$ cat src/rtl/redmule_mx_exp_prefetch_if.sv
// Valid/ready stream bundle carrying packed exponent beats into the prefetcher.
interface hwpe_stream_intf_stream #(
    parameter int unsigned DATA_WIDTH = 32
) ();
    logic                  valid;
    logic                  ready;
    logic [DATA_WIDTH-1:0] data;

    modport source (output valid, output data, input ready);
    modport sink   (input valid, input data, output ready);
endinterface

$ cat src/rtl/redmule_mx_exp_prefetch.sv
// Exponent prefetcher: buffers packed shared-exponent beats in a small FIFO and
// serves them one entry at a time on a register-style data/valid/consume port.
module redmule_mx_exp_prefetch #(
    parameter int unsigned STREAM_W        = 32,
    parameter int unsigned EXP_W           = 8,
    parameter int unsigned BEAT_FIFO_DEPTH = 2,
    parameter int unsigned CNT_W           = 16
) (
    input  logic                    clk_i,
    input  logic                    rst_i,
    input  logic                    clear_i,
    input  logic                    start_i,
    input  logic [CNT_W-1:0]        total_exp_i,
    hwpe_stream_intf_stream.sink    exp_i,
    output logic [EXP_W-1:0]        exp_data_o,
    output logic                    exp_valid_o,
    input  logic                    exp_consume_i,
    output logic                    busy_o,
    output logic                    done_o
);
    localparam int unsigned EPB    = STREAM_W / EXP_W;
    localparam int unsigned SEL_W  = (EPB > 1) ? $clog2(EPB) : 1;
    localparam int unsigned PTR_W  = $clog2(BEAT_FIFO_DEPTH);
    localparam int unsigned FCNT_W = $clog2(BEAT_FIFO_DEPTH + 1);

    localparam logic [SEL_W-1:0]  SEL_LAST  = SEL_W'(EPB - 1);
    localparam logic [PTR_W-1:0]  PTR_LAST  = PTR_W'(BEAT_FIFO_DEPTH - 1);
    localparam logic [FCNT_W-1:0] FIFO_FULL = FCNT_W'(BEAT_FIFO_DEPTH);

    typedef enum logic [1:0] {IDLE, RUN, DONE} state_t;

    state_t                   state_q, state_d;
    logic [CNT_W-1:0]         rem_q, beats_left_q, beats_total;
    logic [SEL_W-1:0]         sel_q;
    logic [PTR_W-1:0]         head_q, tail_q;
    logic [FCNT_W-1:0]        count_q;
    logic [STREAM_W-1:0]      fifo_q [BEAT_FIFO_DEPTH];
    logic [EPB-1:0][EXP_W-1:0] head_entries;
    logic                     ready, push, pop, pop_beat, last_pop, start_job;

    // Beats needed = ceil(total/EPB); quotient plus remainder flag cannot overflow.
    assign beats_total = total_exp_i / CNT_W'(EPB)
                       + CNT_W'((total_exp_i % CNT_W'(EPB)) != '0);

    assign start_job   = (state_q == IDLE) && start_i;
    assign ready       = (state_q == RUN) && (count_q != FIFO_FULL) && (beats_left_q != '0);
    assign exp_i.ready = ready;
    assign push        = exp_i.valid && ready;

    assign head_entries = fifo_q[head_q];
    assign exp_valid_o  = (state_q == RUN) && (count_q != '0) && (rem_q != '0);
    assign exp_data_o   = exp_valid_o ? head_entries[sel_q] : '0;

    assign pop      = exp_consume_i && exp_valid_o;
    assign last_pop = pop && (rem_q == CNT_W'(1));
    // The last entry of a job retires its beat even if upper entries remain unread.
    assign pop_beat = pop && ((sel_q == SEL_LAST) || (rem_q == CNT_W'(1)));

    assign busy_o = (state_q == RUN);
    assign done_o = (state_q == DONE);

    always_ff @(posedge clk_i) begin
        if (rst_i || clear_i) state_q <= IDLE;
        else                  state_q <= state_d;
    end

    always_comb begin
        state_d = state_q;
        case (state_q)
            IDLE:    if (start_i) state_d = (total_exp_i != '0) ? RUN : DONE;
            RUN:     if (last_pop) state_d = DONE;
            DONE:    state_d = IDLE;
            default: state_d = IDLE;
        endcase
    end

    always_ff @(posedge clk_i) begin
        if (rst_i || clear_i) begin
            rem_q        <= '0;
            beats_left_q <= '0;
            sel_q        <= '0;
            head_q       <= '0;
            tail_q       <= '0;
            count_q      <= '0;
        end else if (start_job) begin
            rem_q        <= total_exp_i;
            beats_left_q <= beats_total;
            sel_q        <= '0;
            head_q       <= '0;
            tail_q       <= '0;
            count_q      <= '0;
        end else begin
            if (push) begin
                tail_q       <= (tail_q == PTR_LAST) ? '0 : tail_q + PTR_W'(1);
                beats_left_q <= beats_left_q - CNT_W'(1);
            end
            if (pop) begin
                rem_q <= rem_q - CNT_W'(1);
                if (pop_beat) begin
                    head_q <= (head_q == PTR_LAST) ? '0 : head_q + PTR_W'(1);
                    sel_q  <= '0;
                end else begin
                    sel_q  <= sel_q + SEL_W'(1);
                end
            end
            case ({push, pop_beat})
                2'b10:   count_q <= count_q + FCNT_W'(1);
                2'b01:   count_q <= count_q - FCNT_W'(1);
                default: count_q <= count_q;
            endcase
        end
    end

    always_ff @(posedge clk_i) begin
        if (push) fifo_q[tail_q] <= exp_i.data;
    end
endmodule

$ cat src/flat_wrapper.sv
// flat-port wrapper written by rule: the top's interface ports become plain ports
module redmule_mx_exp_prefetch_flat 
#(
    parameter int unsigned STREAM_W        = 32,
    parameter int unsigned EXP_W           = 8,
    parameter int unsigned BEAT_FIFO_DEPTH = 2,
    parameter int unsigned CNT_W           = 16
)
  (clk_i, rst_i, clear_i, start_i, total_exp_i, exp_data_o, exp_valid_o, exp_consume_i, busy_o, done_o, exp_i_valid, exp_i_data, exp_i_ready);
  hwpe_stream_intf_stream #(.DATA_WIDTH(32)) exp_i_i ();
  input  logic clk_i;
  input  logic rst_i;
  input  logic clear_i;
  input  logic start_i;
  input  logic [CNT_W-1:0] total_exp_i;
  output logic [EXP_W-1:0] exp_data_o;
  output logic exp_valid_o;
  input  logic exp_consume_i;
  output logic busy_o;
  output logic done_o;
  input wire logic [$bits(exp_i_i.valid)-1:0] exp_i_valid;
  input wire logic [$bits(exp_i_i.data)-1:0] exp_i_data;
  output wire logic [$bits(exp_i_i.ready)-1:0] exp_i_ready;
  assign exp_i_i.valid = exp_i_valid;
  assign exp_i_i.data = exp_i_data;
  assign exp_i_ready = exp_i_i.ready;
  redmule_mx_exp_prefetch #(.STREAM_W(STREAM_W), .EXP_W(EXP_W), .BEAT_FIFO_DEPTH(BEAT_FIFO_DEPTH), .CNT_W(CNT_W)) u_core (.clk_i(clk_i), .rst_i(rst_i), .clear_i(clear_i), .start_i(start_i), .total_exp_i(total_exp_i), .exp_i(exp_i_i), .exp_data_o(exp_data_o), .exp_valid_o(exp_valid_o), .exp_consume_i(exp_consume_i), .busy_o(busy_o), .done_o(done_o));
endmodule
$ cat config.mk
export PLATFORM = asap7
export DESIGN_NAME = redmule_mx_exp_prefetch_flat
export DESIGN_NICKNAME = d
export VERILOG_FILES = /design/src/rtl/redmule_mx_exp_prefetch_if.sv /design/src/rtl/redmule_mx_exp_prefetch.sv /design/src/flat_wrapper.sv
export SDC_FILE = /design/constraint.sdc
export NUM_CORES = 1
export LEC_CHECK = 0
export ABC_CLOCK_PERIOD_IN_PS = 268
export BUFFER_PORTS_ARGS = -buffer_cell BUFx2_ASAP7_75t_R
export CORE_ASPECT_RATIO = 0.6
export CORE_MARGIN = 3
export CORE_UTILIZATION = 54
export CORNER = TC
export DETAILED_ROUTE_END_ITERATION = 10
export PLACE_DENSITY = 0.79
export SLEW_MARGIN = 20
export SYNTH_ARGS = -nofsm -noshare
export SYNTH_HDL_FRONTEND = slang
export SYNTH_SLANG_ARGS = --single-unit
export TNS_END_PERCENT = 5
$ cat constraint.sdc
# times in ps, capacitances in fF
create_clock -name clk_i -period 268 [get_ports clk_i]
set_input_delay 53.6 -clock clk_i [delete_from_list [all_inputs] [get_ports clk_i]]
set_output_delay 53.6 -clock clk_i [all_outputs]
set_load 2 [all_outputs]
# == Word level (Yosys, flattened, before mapping) ==
# Memories as Yosys holds them, arrays and structs flattened. A register that Yosys moved wholly into a read port is not among the register bits.
# Cells that the tools add are included.
# word_totals
reg_bits,40
mem_bits_rw,64
wordCells,68
memories,1
# op_classes
n_addsub,8
order_cmp,1
n_eq_ne,9
mux,19
reduce_logical,23
# mem_list
name,depth,width,read_ports,rd_clocked_by_memory_dff,write_ports,line,text
u_core.fifo_q,2,32,1,1,1,redmule_mx_exp_prefetch.sv:37,logic [STREAM_W-1:0] fifo_q [BEAT_FIFO_DEPTH];
# op_table
cell,n
$mux W16,4
$reduce_bool A16 Y1,4
$sub A16 B1 Y16 const B,2
$bmux W8 S2,1
$eq A16 B1 Y1 const B,1
$mux W8,2
$add A14 B1 Y15,1
$logic_and A1 B1 Y1,9
$mux W2,4
$pmux W2 S2,2
$reduce_bool A2 Y1,4
$eq A2 B2 Y1 const B,3
$mux W1,6
$add A2 B1 Y2 const B,2
$eq A2 B1 Y1 const B,2
$ne A2 B2 Y1 const B,2
$reduce_and A2 Y1,2
$lt A2 B3 Y1 const B,1
$add A1 B1 Y1 const B,2
$logic_not A2 Y1,1
$logic_or A1 B1 Y1,2
$ne A2 B1 Y1 const B,1
$reduce_or A2 Y1,1
$sub A2 B1 Y2 const B,1

# == Logic depth before layout (Yosys ltp) ==
# Gate-level depths: netlist (run 1).
# depth
ltp_word,8
ltp_mapped,8
mapped_depth_nobuf,6

# == Worst setup path before layout (run 1) ==
# OpenSTA, ideal clock, no wires.
# synth_path
path_kind,register -> register
start,register u_core.beats_left_q[2]
end,memory u_core.fifo_q[0][0]
setup_time_ps,17.2
arrival_time_ps,281.1
setup_slack_ps,-30.3
stages_incl_launch_ff,9
period_less_slack_ps,298.3
cell_sequence,DFFHQNx1 AND5x2 AND4x2 NOR3x2 AND2x2 BUFx6f BUFx6f NOR2x1 AO21x2
# synth_via
elab_chain_len,5
# synth_lines
item,line,text
start: declaration,redmule_mx_exp_prefetch.sv:33,"logic [CNT_W-1:0] rem_q, beats_left_q, beats_total;"
start signal: assignment,redmule_mx_exp_prefetch.sv:87,beats_left_q <= beats_total;
start signal: assignment,redmule_mx_exp_prefetch.sv:95,beats_left_q <= beats_left_q - CNT_W'(1);
$reduce_bool A16 Y1,redmule_mx_exp_prefetch.sv:46,assign ready = (state_q == RUN) && (count_q != FIFO_FULL) && (beats_left_q != '0);
$logic_and A1 B1 Y1,redmule_mx_exp_prefetch.sv:46,
$logic_and A1 B1 Y1,redmule_mx_exp_prefetch.sv:48,assign push = exp_i.valid && ready;
$mux W1,redmule_mx_exp_prefetch.sv:115,if (push) fifo_q[tail_q] <= exp_i.data;
$mux W1 (implied by the code),redmule_mx_exp_prefetch.sv:115,
end: declaration,redmule_mx_exp_prefetch.sv:37,
# No other way between the ends.

==> results of run 1 <==
per-stage QoR:
| step | power [W] | instances | instance area, sq um | worst slack (ps) |
|---|---|---|---|---|
| after floorplan | 0.000883 | 646 | 82.9 | -28.2 |
| after global placement | 0.000950 | 843 | 96.2 | -27.9 |
| after detailed placement | 0.000958 | 843 | 96.2 | -33.2 |
| after CTS | 0.00120 | 860 | 99.5 | -88.1 |
| after global routing | 0.00124 | 869 | 101 | -99.3 |
| final | 0.00121 | 869 | 101 | -98.2 |
metal layers:
metal	track usage, %	vias up
M1	-	2540
M2	16.8	3509
M3	11.4	455
M4	2.66	70
M5	2.00	0
M6	0	0
M7	0	-
how the worst max path moves through the flow:
stage,start,end,slack (ps)
2_1_floorplan,u_core.beats_left_q[2],u_core.fifo_q[0][0],-28
3_3_place_gp,u_core.beats_left_q[3],u_core.fifo_q[0][19],-28
3_5_place_dp,u_core.beats_left_q[3],u_core.fifo_q[0][27],-33
4_1_cts,register,exp_data_o[0],-88
5_1_grt,register,exp_data_o[3],-99
6_report,register,exp_data_o[0],-98
state kept, by name (all words and copies together), names as in the netlist, named ones only:
register	cells
u_core.rem_q	16
u_core.head_q	1
u_core.count_q	2
u_core.fifo_q	64
u_core.sel_q	2
u_core.tail_q	1
u_core.beats_left_q	16
u_core.state_q	2
cells in the mapped netlist, types with 17 or more instances:
cell / count / share of area, %
AND2x2: 49 / 5.2
AND3x1: 40 / 4.2
AND4x1: 17 / 2.1
AO21x1: 54 / 5.7
AO21x2: 28 / 3.4
BUFx2: 27 / 2.4
DFFHQNx1: 105 / 37
INVx1: 46 / 2.4
NAND2x1: 47 / 5.0
NOR2x1: 44 / 4.6
OA211x2: 40 / 5.6
OA21x2: 26 / 3.2
OR3x1: 26 / 2.7
layout by cell type, fill, tap and decap left out, types with 6 or more instances in the layout:
cell type / netlist / routed
DFFHQNx1: 105 / 104
BUFx3: 7 / 88
BUFx2: 27 / 71
AO21x1: 54 / 54
INVx1: 46 / 45
NAND2x1: 47 / 45
AND2x2: 49 / 44
NOR2x1: 44 / 41
OA211x2: 40 / 40
AND3x1: 40 / 36
AO21x2: 28 / 28
OA21x2: 26 / 26
OR3x1: 26 / 25
AND4x1: 17 / 15
AOI21x1: 15 / 15
BUFx6f: 5 / 14
XNOR2x2: 13 / 13
AOI211x1: 9 / 9
BUFx4: 0 / 9
AO32x1: 6 / 6
OAI21x1: 6 / 6
power breakdown:
group	leakage [nW]	switching, W	internal, W
Clock	2.11	0.000179	0.0000825
Sequential	23.8	0.0000532	0.000564
Combinational	76.2	0.000131	0.000204
kinds of logic after synthesis:
kind of cell           after synthesis
buffers and inverters               87
AO/OA/AOI/OAI                      188
AND/OR/NAND/NOR                    246
flip-flops                         105
XOR/XNOR                            20
timing repair:
| item | in CTS | in global routing |
|---|---|---|
| pin swaps | 23 | 10 |
| hold endpoints to repair | 0 | 9 |
| endpoints found under the setup margin | 110 | 113 |
| resized for setup | 25 | 15 |
| setup buffers | 1 | 0 |
| hold buffers | 0 | 9 |
layout make-up:
| type | instances | area, sq um | area share (%) |
|---|---|---|---|
| Multi-Input combinational cell | 454 | 47.8 | 47.4 |
| Inverter | 47 | 2.10 | 2.08 |
| Clock inverter | 6 | 0.948 | 0.940 |
| Sequential cell | 105 | 30.6 | 30.4 |
| Clock buffer | 10 | 0.991 | 0.983 |
| Tap cell | 68 | 1.98 | 1.97 |
| Timing Repair Buffer | 179 | 16.4 | 16.2 |
critical path: cells and delay by family (launching register included):
kind | cells | cell delay (ps)
flops | 1 | 74
buf+inv | 2 | 57
simple gates | 2 | 54
compound gates | 1 | 44
==> out/qor.yml, run 1 <==
dr.max_layer_used: "M5"
reg2reg_depth: 7
critPathRequiredTime_ps: 214
finalCriticalPeriod_ps: 366
die_h_um: 15.6
pin_count: 66
worst_pin_slew_ps: 79.2
hp-class: "in -> reg"
max_freq_mhz: 2730
syn_to_final_growth_pct: 21.6
finalSetupViolCount: 109
seq_area_frac_synth_pct: 36.9
path_max_fanout: 32
synthCells: 646
rsz0062_at_grt: "yes"
wl_per_cell_um: 2.28
synth_cell_type_count: 38
cts_buffers: 9
p_leak_nw: 102
totalWireLength_um: 1980
clkSinkCount: 105
synth-simple-area-share_pct: 27.8
globalplace.congestion: 0.558
period_share_pct: 137
groute.usage.overall_pct: 6.72
min_from: "exp_i_data[12]"
critPathMaxStageDelay_ps: 74
io_buffer_count: 65
yosys.area_share.adder_pct: 0
core_area_sq_um: 146
final_layout_size_suffix_gt1_share_pct: 47.4
dr_wl_m4_um: 260
cap_violations: 0
die_area_sq_um: 343
diodes: 0
ys_seq_elements: 105
hold_violations: 0
std_cell_rows: 34
worstSetupPathType: "reg -> out"
cts_tree: "done"
r2r_slack_ps: -36
synthXorXnorAreaFrac_pct: 3.92
crit_path_cell_trace: "BUFx10 > OA211x2 > OR3x1 > AND3x1 > BUFx2"
worst_path_max_delay_cell: "DFFHQNx2"
insertion_delay_ps: 69
dr_wl_m3_um: 830
clockBufferDepth: 2
status: "finished, violations left"
critPathCaptureType: "output pin"
vias: 6574
skew_ps: 5.69
wl_m2_um: 799
holdWs_ps: 2.50
grt_pass1_wl_um: 3030
num-nets-final: 850
ys.flop_type: "DFFHQNx1"
r2r-end: "u_core.fifo_q[1][1]"
die-width_um: 22.0
syn-num-nets: 700
finalWorstSetupSlack_ps: -98.2
hold_path_depth: 2
setup-tns-final_ps: -2856
fillers: 725
grt_max_degree: 33
drc_errors: 0
cp.arrival_ps: 313
final_util_pct: 68.9
start_util_pct: 56.7
final_antenna_net_count: 0
synth_compound_area_share_pct: 24.6
syn_area_per_cell_sq_um: 0.128
grt_pass1_vias: 5903
synth_comb_area_leader: "simple AND/OR/NAND/NOR gates"
ctsRootBufferMaster: "BUFx4"
timing.slew.headroom_pct: 75.3
first_pass_iters: 4
syn_area_sq_um: 82.9
htree_levels: 3
yosys_warnings: 1
drt_iter0_drc: 168
clkTransAtPathRegs_ps: 34
power.density_mw_per_mm2: 12000
grt-ovfl-total: 0
dpl.hpwl_um: 1540
violations: "setup timing"
via_per_inst: 7.57
crit_path_start_kind: "register"
r2r-start: "u_core.beats_left_q[0]"
maxSlewViolCount: 0
hold_path_end: "u_core.fifo_q[0][12]"
synth-async-reset-ratio_pct: 0
peakVddDrop_uv: 5740
No activity file was read; power rests on OpenSTA's default activity.
==> run 2, diff against run 1 <==
--- a/config.mk
+++ b/config.mk
@@ -5,14 +5,16 @@
 export SDC_FILE = /design/constraint.sdc
 export NUM_CORES = 1
 export LEC_CHECK = 0
-export ABC_CLOCK_PERIOD_IN_PS = 268
+export ABC_CLOCK_PERIOD_IN_PS = 310
 export BUFFER_PORTS_ARGS = -buffer_cell BUFx2_ASAP7_75t_R
+export CELL_PAD_IN_SITES_DETAIL_PLACEMENT = 1
+export CELL_PAD_IN_SITES_GLOBAL_PLACEMENT = 2
 export CORE_ASPECT_RATIO = 0.6
 export CORE_MARGIN = 3
-export CORE_UTILIZATION = 54
+export CORE_UTILIZATION = 35
 export CORNER = TC
 export DETAILED_ROUTE_END_ITERATION = 10
-export PLACE_DENSITY = 0.79
+export PLACE_DENSITY_LB_ADDON = 0.1
 export SLEW_MARGIN = 20
 export SYNTH_ARGS = -nofsm -noshare
 export SYNTH_HDL_FRONTEND = slang
==> constraint.sdc (replaced) <==
# times in ps, capacitances in fF
create_clock -name clk_i -period 310 [get_ports clk_i]
set_input_delay 62 -clock clk_i [delete_from_list [all_inputs] [get_ports clk_i]]
set_output_delay 62 -clock clk_i [all_outputs]
set_load 2 [all_outputs]
==> run 2 against run 1 <==
- setup slack better by 40 ps
- the run still ends with setup timing unresolved
- global-route usage is 1.0 points lower
- first-iteration DRC count is 12% lower
- critical endpoint is now exp_data_o[5]
- combinational power is 18% lower
- non-clock buffer count is 40 lower
- hold slack better by 9.2 ps
- final area is 3.9% lower
- flip-flop and latch count stayed put
- clock power is 7% higher
==> out/qor.yml, run 2 (synthesis gave the netlist of run 1 again) <==
crit_path_start_kind: "register"  # unchanged
power_switching_w: 0.000287  # was 0.000363 W
insertion_delay_ps: 69  # about the same
cts_hold_buf: 0  # unchanged
die-width_um: 25.9  # was 22.0 um
htree_levels: 3  # unchanged
wl_per_cell_um: 2.58  # was 2.28 um
worstSetupPathType: "reg -> out"  # unchanged
hold_path_depth: 2  # unchanged
min_from: "exp_i_data[11]"  # was exp_i_data[12]
r2r_slack_ps: 11  # was -36 ps
cts_buffers: 9  # unchanged
finalWorstSetupSlack_ps: -58.5  # was -98.2 ps
peakVddDrop_uv: 5510  # was 5740 uV
cts_tree: "done"  # unchanged
r2r-end: "u_core.beats_left_q[6]"  # was u_core.fifo_q[1][1]
reg2reg_depth: 7  # unchanged
die_h_um: 17.9  # was 15.6 um
ctsRootBufferMaster: "BUFx4"  # unchanged
cap_violations: 0  # unchanged
multi_input_area_sq_um: 46.9  # was 47.8 sq um
std_cell_rows: 43  # was 34
worst_pin_slew_ps: 105  # was 79.2 ps
placed_cells: 824  # was 843
max_freq_mhz: 2710
swShare_pct: 26.5  # was 29.9%
dpl.hpwl_um: 1690  # was 1540 um
final_antenna_net_count: 0  # unchanged
setup-tns-final_ps: -478  # was -2856 ps
pin_count: 66  # unchanged
skew_ps: 5.23  # was 5.69 ps
hold_path_end: "u_core.fifo_q[0][11]"  # was u_core.fifo_q[0][12]
internal_power_w: 0.000799  # was 0.000851 W
clockBufferDepth: 2  # unchanged
drt_iter0_drc: 148  # was 168
rsz0062_at_grt: "yes"  # unchanged
start_util_pct: 36.0  # was 56.7%
violations: "setup timing"  # unchanged
period_share_pct: 119
hp-class: "in -> reg"  # unchanged
hold_violations: 0  # unchanged
finalSetupViolCount: 10  # was 109
p_comb_share_pct: 25.3  # was 27.6%
clkPwrFrac_pct: 25.9  # was 21.6%
grt-ovfl-total: 0  # unchanged
status: "finished, violations left"  # unchanged
core_area_sq_um: 230  # was 146 sq um
clkSinkCount: 105  # unchanged
largestRegisters: "u_core.fifo_q x64, u_core.beats_left_q x16, u_core.rem_q x16"  # unchanged
maxSlewViolCount: 0  # unchanged
grt_pass1_wl_um: 3320  # was 3030 um
p_leak_nw: 94.5  # was 102 nW
regArea_sq_um: 30.6  # unchanged
pwr-share-seq_pct: 48.9  # was 50.8%
regMostFlops: "u_core.fifo_q"  # unchanged
fillers: 1423  # was 725
critPathRequiredTime_ps: 248  # was 214 ps
r2r-start: "u_core.beats_left_q[4]"  # was u_core.beats_left_q[0]
grt_max_degree: 43  # was 33
totalWireLength_um: 2190  # was 1980 um
dp_slack_ps: -1.90  # was -33.2 ps
finalCriticalPeriod_ps: 369
die_area_sq_um: 464  # was 343 sq um
groute.usage.overall_pct: 5.68  # was 6.72%
num-nets-final: 810  # was 850
largest_register_ffs: 64  # unchanged
design_area_sq_um: 96.9  # was 101 sq um
final_common_cell: "DFFHQNx1"  # unchanged
dr_wl_m4_um: 153  # was 260 um
timing.slew.headroom_pct: 67.1  # was 75.3%
cp.arrival_ps: 307  # was 313 ps
drc_errors: 0  # unchanged
globalplace.congestion: 0.544  # was 0.558
final_cell_mix: "104 x DFFHQNx1, 67 x BUFx3, 58 x BUFx2"  # was 104 x DFFHQNx1, 88 x BUFx3, 71 x BUFx2
critPathCaptureType: "output pin"  # unchanged
final_layout_size_suffix_gt1_share_pct: 43.2  # was 47.4%
fin_cells: 847  # was 869
power.density_mw_per_mm2: 11200  # was 12000 mW/mm^2
syn_to_final_growth_pct: 16.9  # was 21.6%
io_buffer_count: 65  # unchanged
path_max_fanout: 42  # was 32
via_per_inst: 7.22  # was 7.57
place_area_sq_um: 93.2  # was 96.2 sq um
first_pass_iters: 4  # unchanged
grt_pass1_vias: 6012  # was 5903
vias: 6114  # was 6574
wl_m2_um: 1060  # was 799 um
dr_wl_m3_um: 869  # was 830 um
clkTransAtPathRegs_ps: 30  # was 34 ps
diodes: 0  # unchanged
-- run 2: changes by cell type in the layout (fill, tap and decap cells not counted), moves of 3 or more --
| cell | previous run | this run |
|---|---|---|
| BUFx3 | 88 | 67 |
| BUFx2 | 71 | 58 |
| AND2x2 | 44 | 47 |
| AND2x4 | 5 | 2 |
| INVx6 | 3 | 0 |
| NOR2x1 | 41 | 44 |
| NOR2x2 | 4 | 1 |
-- run 2: area by class of cell --
type | count | area share, %
timing repair buffer | 139 | 12.8
sequential | 105 | 31.6
clock inverter | 1 | 0.0752
multi-input combinational | 454 | 48.4
tap | 86 | 2.59
clock buffer | 15 | 2.36
inverter | 47 | 2.14
-- run 2: how the worst max path moves through the flow --
stage,start,depth (start not counted),end,slack (ps)
floorplan,u_core.beats_left_q[2],8,u_core.fifo_q[0][0],12
global placement,u_core.beats_left_q[3],7,u_core.fifo_q[0][11],4
detailed placement,u_core.beats_left_q[3],7,u_core.fifo_q[0][25],-2
CTS,register,6,exp_data_o[2],-59
global route,register,6,exp_data_o[3],-71
finish,register,5,exp_data_o[5],-59
-- run 2: layer usage --
metal	share of wire (%)	GRT usage (%)
M6	0	0
M7	0	0
M2	48	14.4
M3	40	9.40
M5	4.9	2.03
M4	7.0	2.02
-- run 2: stage by stage --
| step | total power, W | hold slack (ps) | util [%] |
|---|---|---|---|
| finish | 0.00109 | 11.7 | 42.1 |
| global route | 0.00112 | 5.39 | 42.1 |
| CTS | 0.00109 | 8.00 | 42.0 |
| detailed placement | 0.000819 | 64.6 | 40.5 |
| global placement | 0.000814 | 63.6 | 40.5 |
| floorplan | 0.000763 | 57.3 | - |
-- run 2: what timing repair did --
item,CTS,global route
pin swaps,8,9
setup buffers,7,0
setup endpoints to repair,39,47
resized for setup,13,7
-- run 2: critical path: stages (launching register included) --
cell and delay, ps:
DFFHQNx2 74, BUFx16f 32, OA211x2 44, OR3x1 33, AND3x1 19, BUFx2 21
-- run 2: power groups by stage --
stage	clock (W)	sequential (W)	combinational (W)
floorplan	0	0.000547	0.000217
global placement	0	0.000548	0.000266
finish	0.000281	0.000531	0.000274
global route	0.000298	0.000535	0.000288
CTS	0.000287	0.000531	0.000275
detailed placement	0	0.000549	0.000270
==> run 3, diff against run 2 <==
--- a/config.mk
+++ b/config.mk
@@ -5,16 +5,16 @@
 export SDC_FILE = /design/constraint.sdc
 export NUM_CORES = 1
 export LEC_CHECK = 0
-export ABC_CLOCK_PERIOD_IN_PS = 310
+export ABC_CLOCK_PERIOD_IN_PS = 425
 export BUFFER_PORTS_ARGS = -buffer_cell BUFx2_ASAP7_75t_R
 export CELL_PAD_IN_SITES_DETAIL_PLACEMENT = 1
 export CELL_PAD_IN_SITES_GLOBAL_PLACEMENT = 2
 export CORE_ASPECT_RATIO = 0.6
 export CORE_MARGIN = 3
-export CORE_UTILIZATION = 35
+export CORE_UTILIZATION = 42
 export CORNER = TC
 export DETAILED_ROUTE_END_ITERATION = 10
-export PLACE_DENSITY_LB_ADDON = 0.1
+export PLACE_DENSITY = 0.91
 export SLEW_MARGIN = 20
 export SYNTH_ARGS = -nofsm -noshare
 export SYNTH_HDL_FRONTEND = slang
==> constraint.sdc (replaced) <==
# times in ps, capacitances in fF
create_clock -name clk_i -period 425 [get_ports clk_i]
set_input_delay 85 -clock clk_i [delete_from_list [all_inputs] [get_ports clk_i]]
set_output_delay 85 -clock clk_i [all_outputs]
set_load 2 [all_outputs]
==> run 3 against run 2 <==
- the run now ends clean
- clock skew increased by 1.0 ps
- sequential share of layout area increased by 2.4 points
- setup slack improved by 72 ps
- core utilization increased by 5.1 points
==> out/qor.yml, run 3 (synthesis gave the netlist of run 1 again) <==
status: "finished, final reports clean"  # was finished, violations left
worst_pin_slew_ps: 128  # was 105 ps
vias: 6191  # was 6114
finalPower_w: 0.000756  # was 0.00109 W
ctsRootBufferMaster: "BUFx4"  # unchanged
groute.usage.overall_pct: 5.76  # was 5.68%
totalWireLength_um: 2020  # was 2190 um
power.density_mw_per_mm2: 8390  # was 11200 mW/mm^2
dr_wl_m3_um: 835  # was 869 um
drc_errors: 0  # unchanged
die_area_sq_um: 407  # was 464 sq um
path_max_fanout: 19  # was 42
peakVddDrop_uv: 3410  # was 5510 uV
final_layout_size_suffix_gt1_share_pct: 38.6  # was 43.2%
via_per_inst: 7.92  # was 7.22
io_buffer_count: 65  # unchanged
largestRegisters: "u_core.fifo_q x64, u_core.beats_left_q x16, u_core.rem_q x16"  # unchanged
die_h_um: 16.9  # was 17.9 um
final_common_cell: "DFFHQNx1"  # unchanged
critPathRequiredTime_ps: 340  # was 248 ps
rsz0062_at_grt: "no"  # was yes
num-nets-final: 753  # was 810
pin_count: 66  # unchanged
globalplace.congestion: 0.542  # was 0.544
skew_ps: 6.27  # was 5.23 ps
placed_cells: 759  # was 824
drt_iter0_drc: 156  # was 148
core_area_sq_um: 190  # was 230 sq um
grt-ovfl-total: 0  # unchanged
grt_pass1_vias: 5650  # was 6012
cts_tree: "done"  # unchanged
wl_m2_um: 864  # was 1060 um
clockBufferDepth: 2  # unchanged
cp.arrival_ps: 327  # was 307 ps
final_antenna_net_count: 0  # unchanged
dr_wl_m4_um: 182  # was 153 um
worstSetupPathType: "reg -> out"  # unchanged
max_freq_mhz: 2430
final_cell_mix: "102 x DFFHQNx1, 66 x BUFx2, 54 x AO21x1"  # was 104 x DFFHQNx1, 67 x BUFx3, 58 x BUFx2
first_pass_iters: 4  # unchanged
wl_per_cell_um: 2.58  # about the same
cap_violations: 0  # unchanged
grt_max_degree: 50  # was 43
insertion_delay_ps: 70  # was 69 ps
largest_register_ffs: 64  # unchanged
clkTransAtPathRegs_ps: 33  # was 30 ps
period_share_pct: 96.9
cts_buffers: 9  # unchanged
die-width_um: 24.1  # was 25.9 um
clkSinkCount: 105  # unchanged
setup-tns-final_ps: 0  # was -478 ps
critPathCaptureType: "output pin"  # unchanged
finalSetupViolCount: 0  # was 10
p_leak_nw: 80.8  # was 94.5 nW
finalCriticalPeriod_ps: 412
fin_cells: 782  # was 847
final_util_pct: 47.3  # was 42.1%
syn_to_final_growth_pct: 8.60  # was 16.9%
maxSlewViolCount: 0  # unchanged
diodes: 0  # unchanged
timing.slew.headroom_pct: 60.0  # was 67.1%
hp-class: "in -> reg"  # unchanged
hold_violations: 0  # unchanged
start_util_pct: 43.5  # was 36.0%
dpl.hpwl_um: 1530  # was 1690 um
htree_levels: 3  # unchanged
grt_pass1_wl_um: 3000  # was 3320 um
std_cell_rows: 39  # was 43
crit_path_start_kind: "register"  # unchanged
regMostFlops: "u_core.fifo_q"  # unchanged
run 3: per-layer routing:
metal	track usage, %	part of all wire (%)	vias up
M1	-	-	2347
M2	13.8	43	3413
M7	0	0	-
M4	1.81	9.0	79
M6	0	0	0
M5	2.74	6.7	4
M3	9.88	41	348
run 3: final cells by class:
cell class	count	area (sq um)
Sequential cell	105	30.7
Timing Repair Buffer	82	6.43
Inverter	47	2.07
Clock inverter	4	0.394
Fill cell	1273	100
Multi-Input combinational cell	454	46.7
Clock buffer	12	1.55
Tap cell	78	2.27
run 3: final timing paths:
path | startpoint | to | slack, ps | depth (start not counted)
worst min-delay path | exp_i_data[22] | u_core.fifo_q[1][22] | 33 | 2
worst max register to register | u_core.beats_left_q[1] | u_core.fifo_q[1][4] | 67 | 7
worst max-delay path | u_core.sel_q[0] | exp_data_o[6] | 13 | 5
worst min register to register | u_core.beats_left_q[14] | u_core.beats_left_q[15] | 60 | 1
run 3: critical path, cell delays in order (launching register included):
cell      delay [ps]
DFFHQNx1          59
INVx1             52
OA211x2           72
OR3x1             31
AND3x1            17
BUFx2             21
run 3: metrics by stage:
stage / cell area (sq um) / hold slack [ps] / worst slack (ps)
detailed placement: 87.4 / 61.3 / 73.9
CTS: 89.5 / 30.9 / 0.656
finish: 90.0 / 32.9 / 13.3
global placement: 87.4 / 58.2 / 78.6
global route: 90.0 / 28.9 / 1.65
floorplan: 82.9 / 57.3 / 110
run 3: repair_timing:
item                                    4_1_cts  5_1_grt
hold buffers                                  0        0
endpoints found under the setup margin        8        8
endpoints found under the hold margin         0        0
resized for setup                             2        2
setup buffers                                 1        6
run 3: report_power, final:
group          switching (W)  internal [W]
Clock               0.000104     0.0000740
Sequential         0.0000340      0.000356
Combinational      0.0000776      0.000111
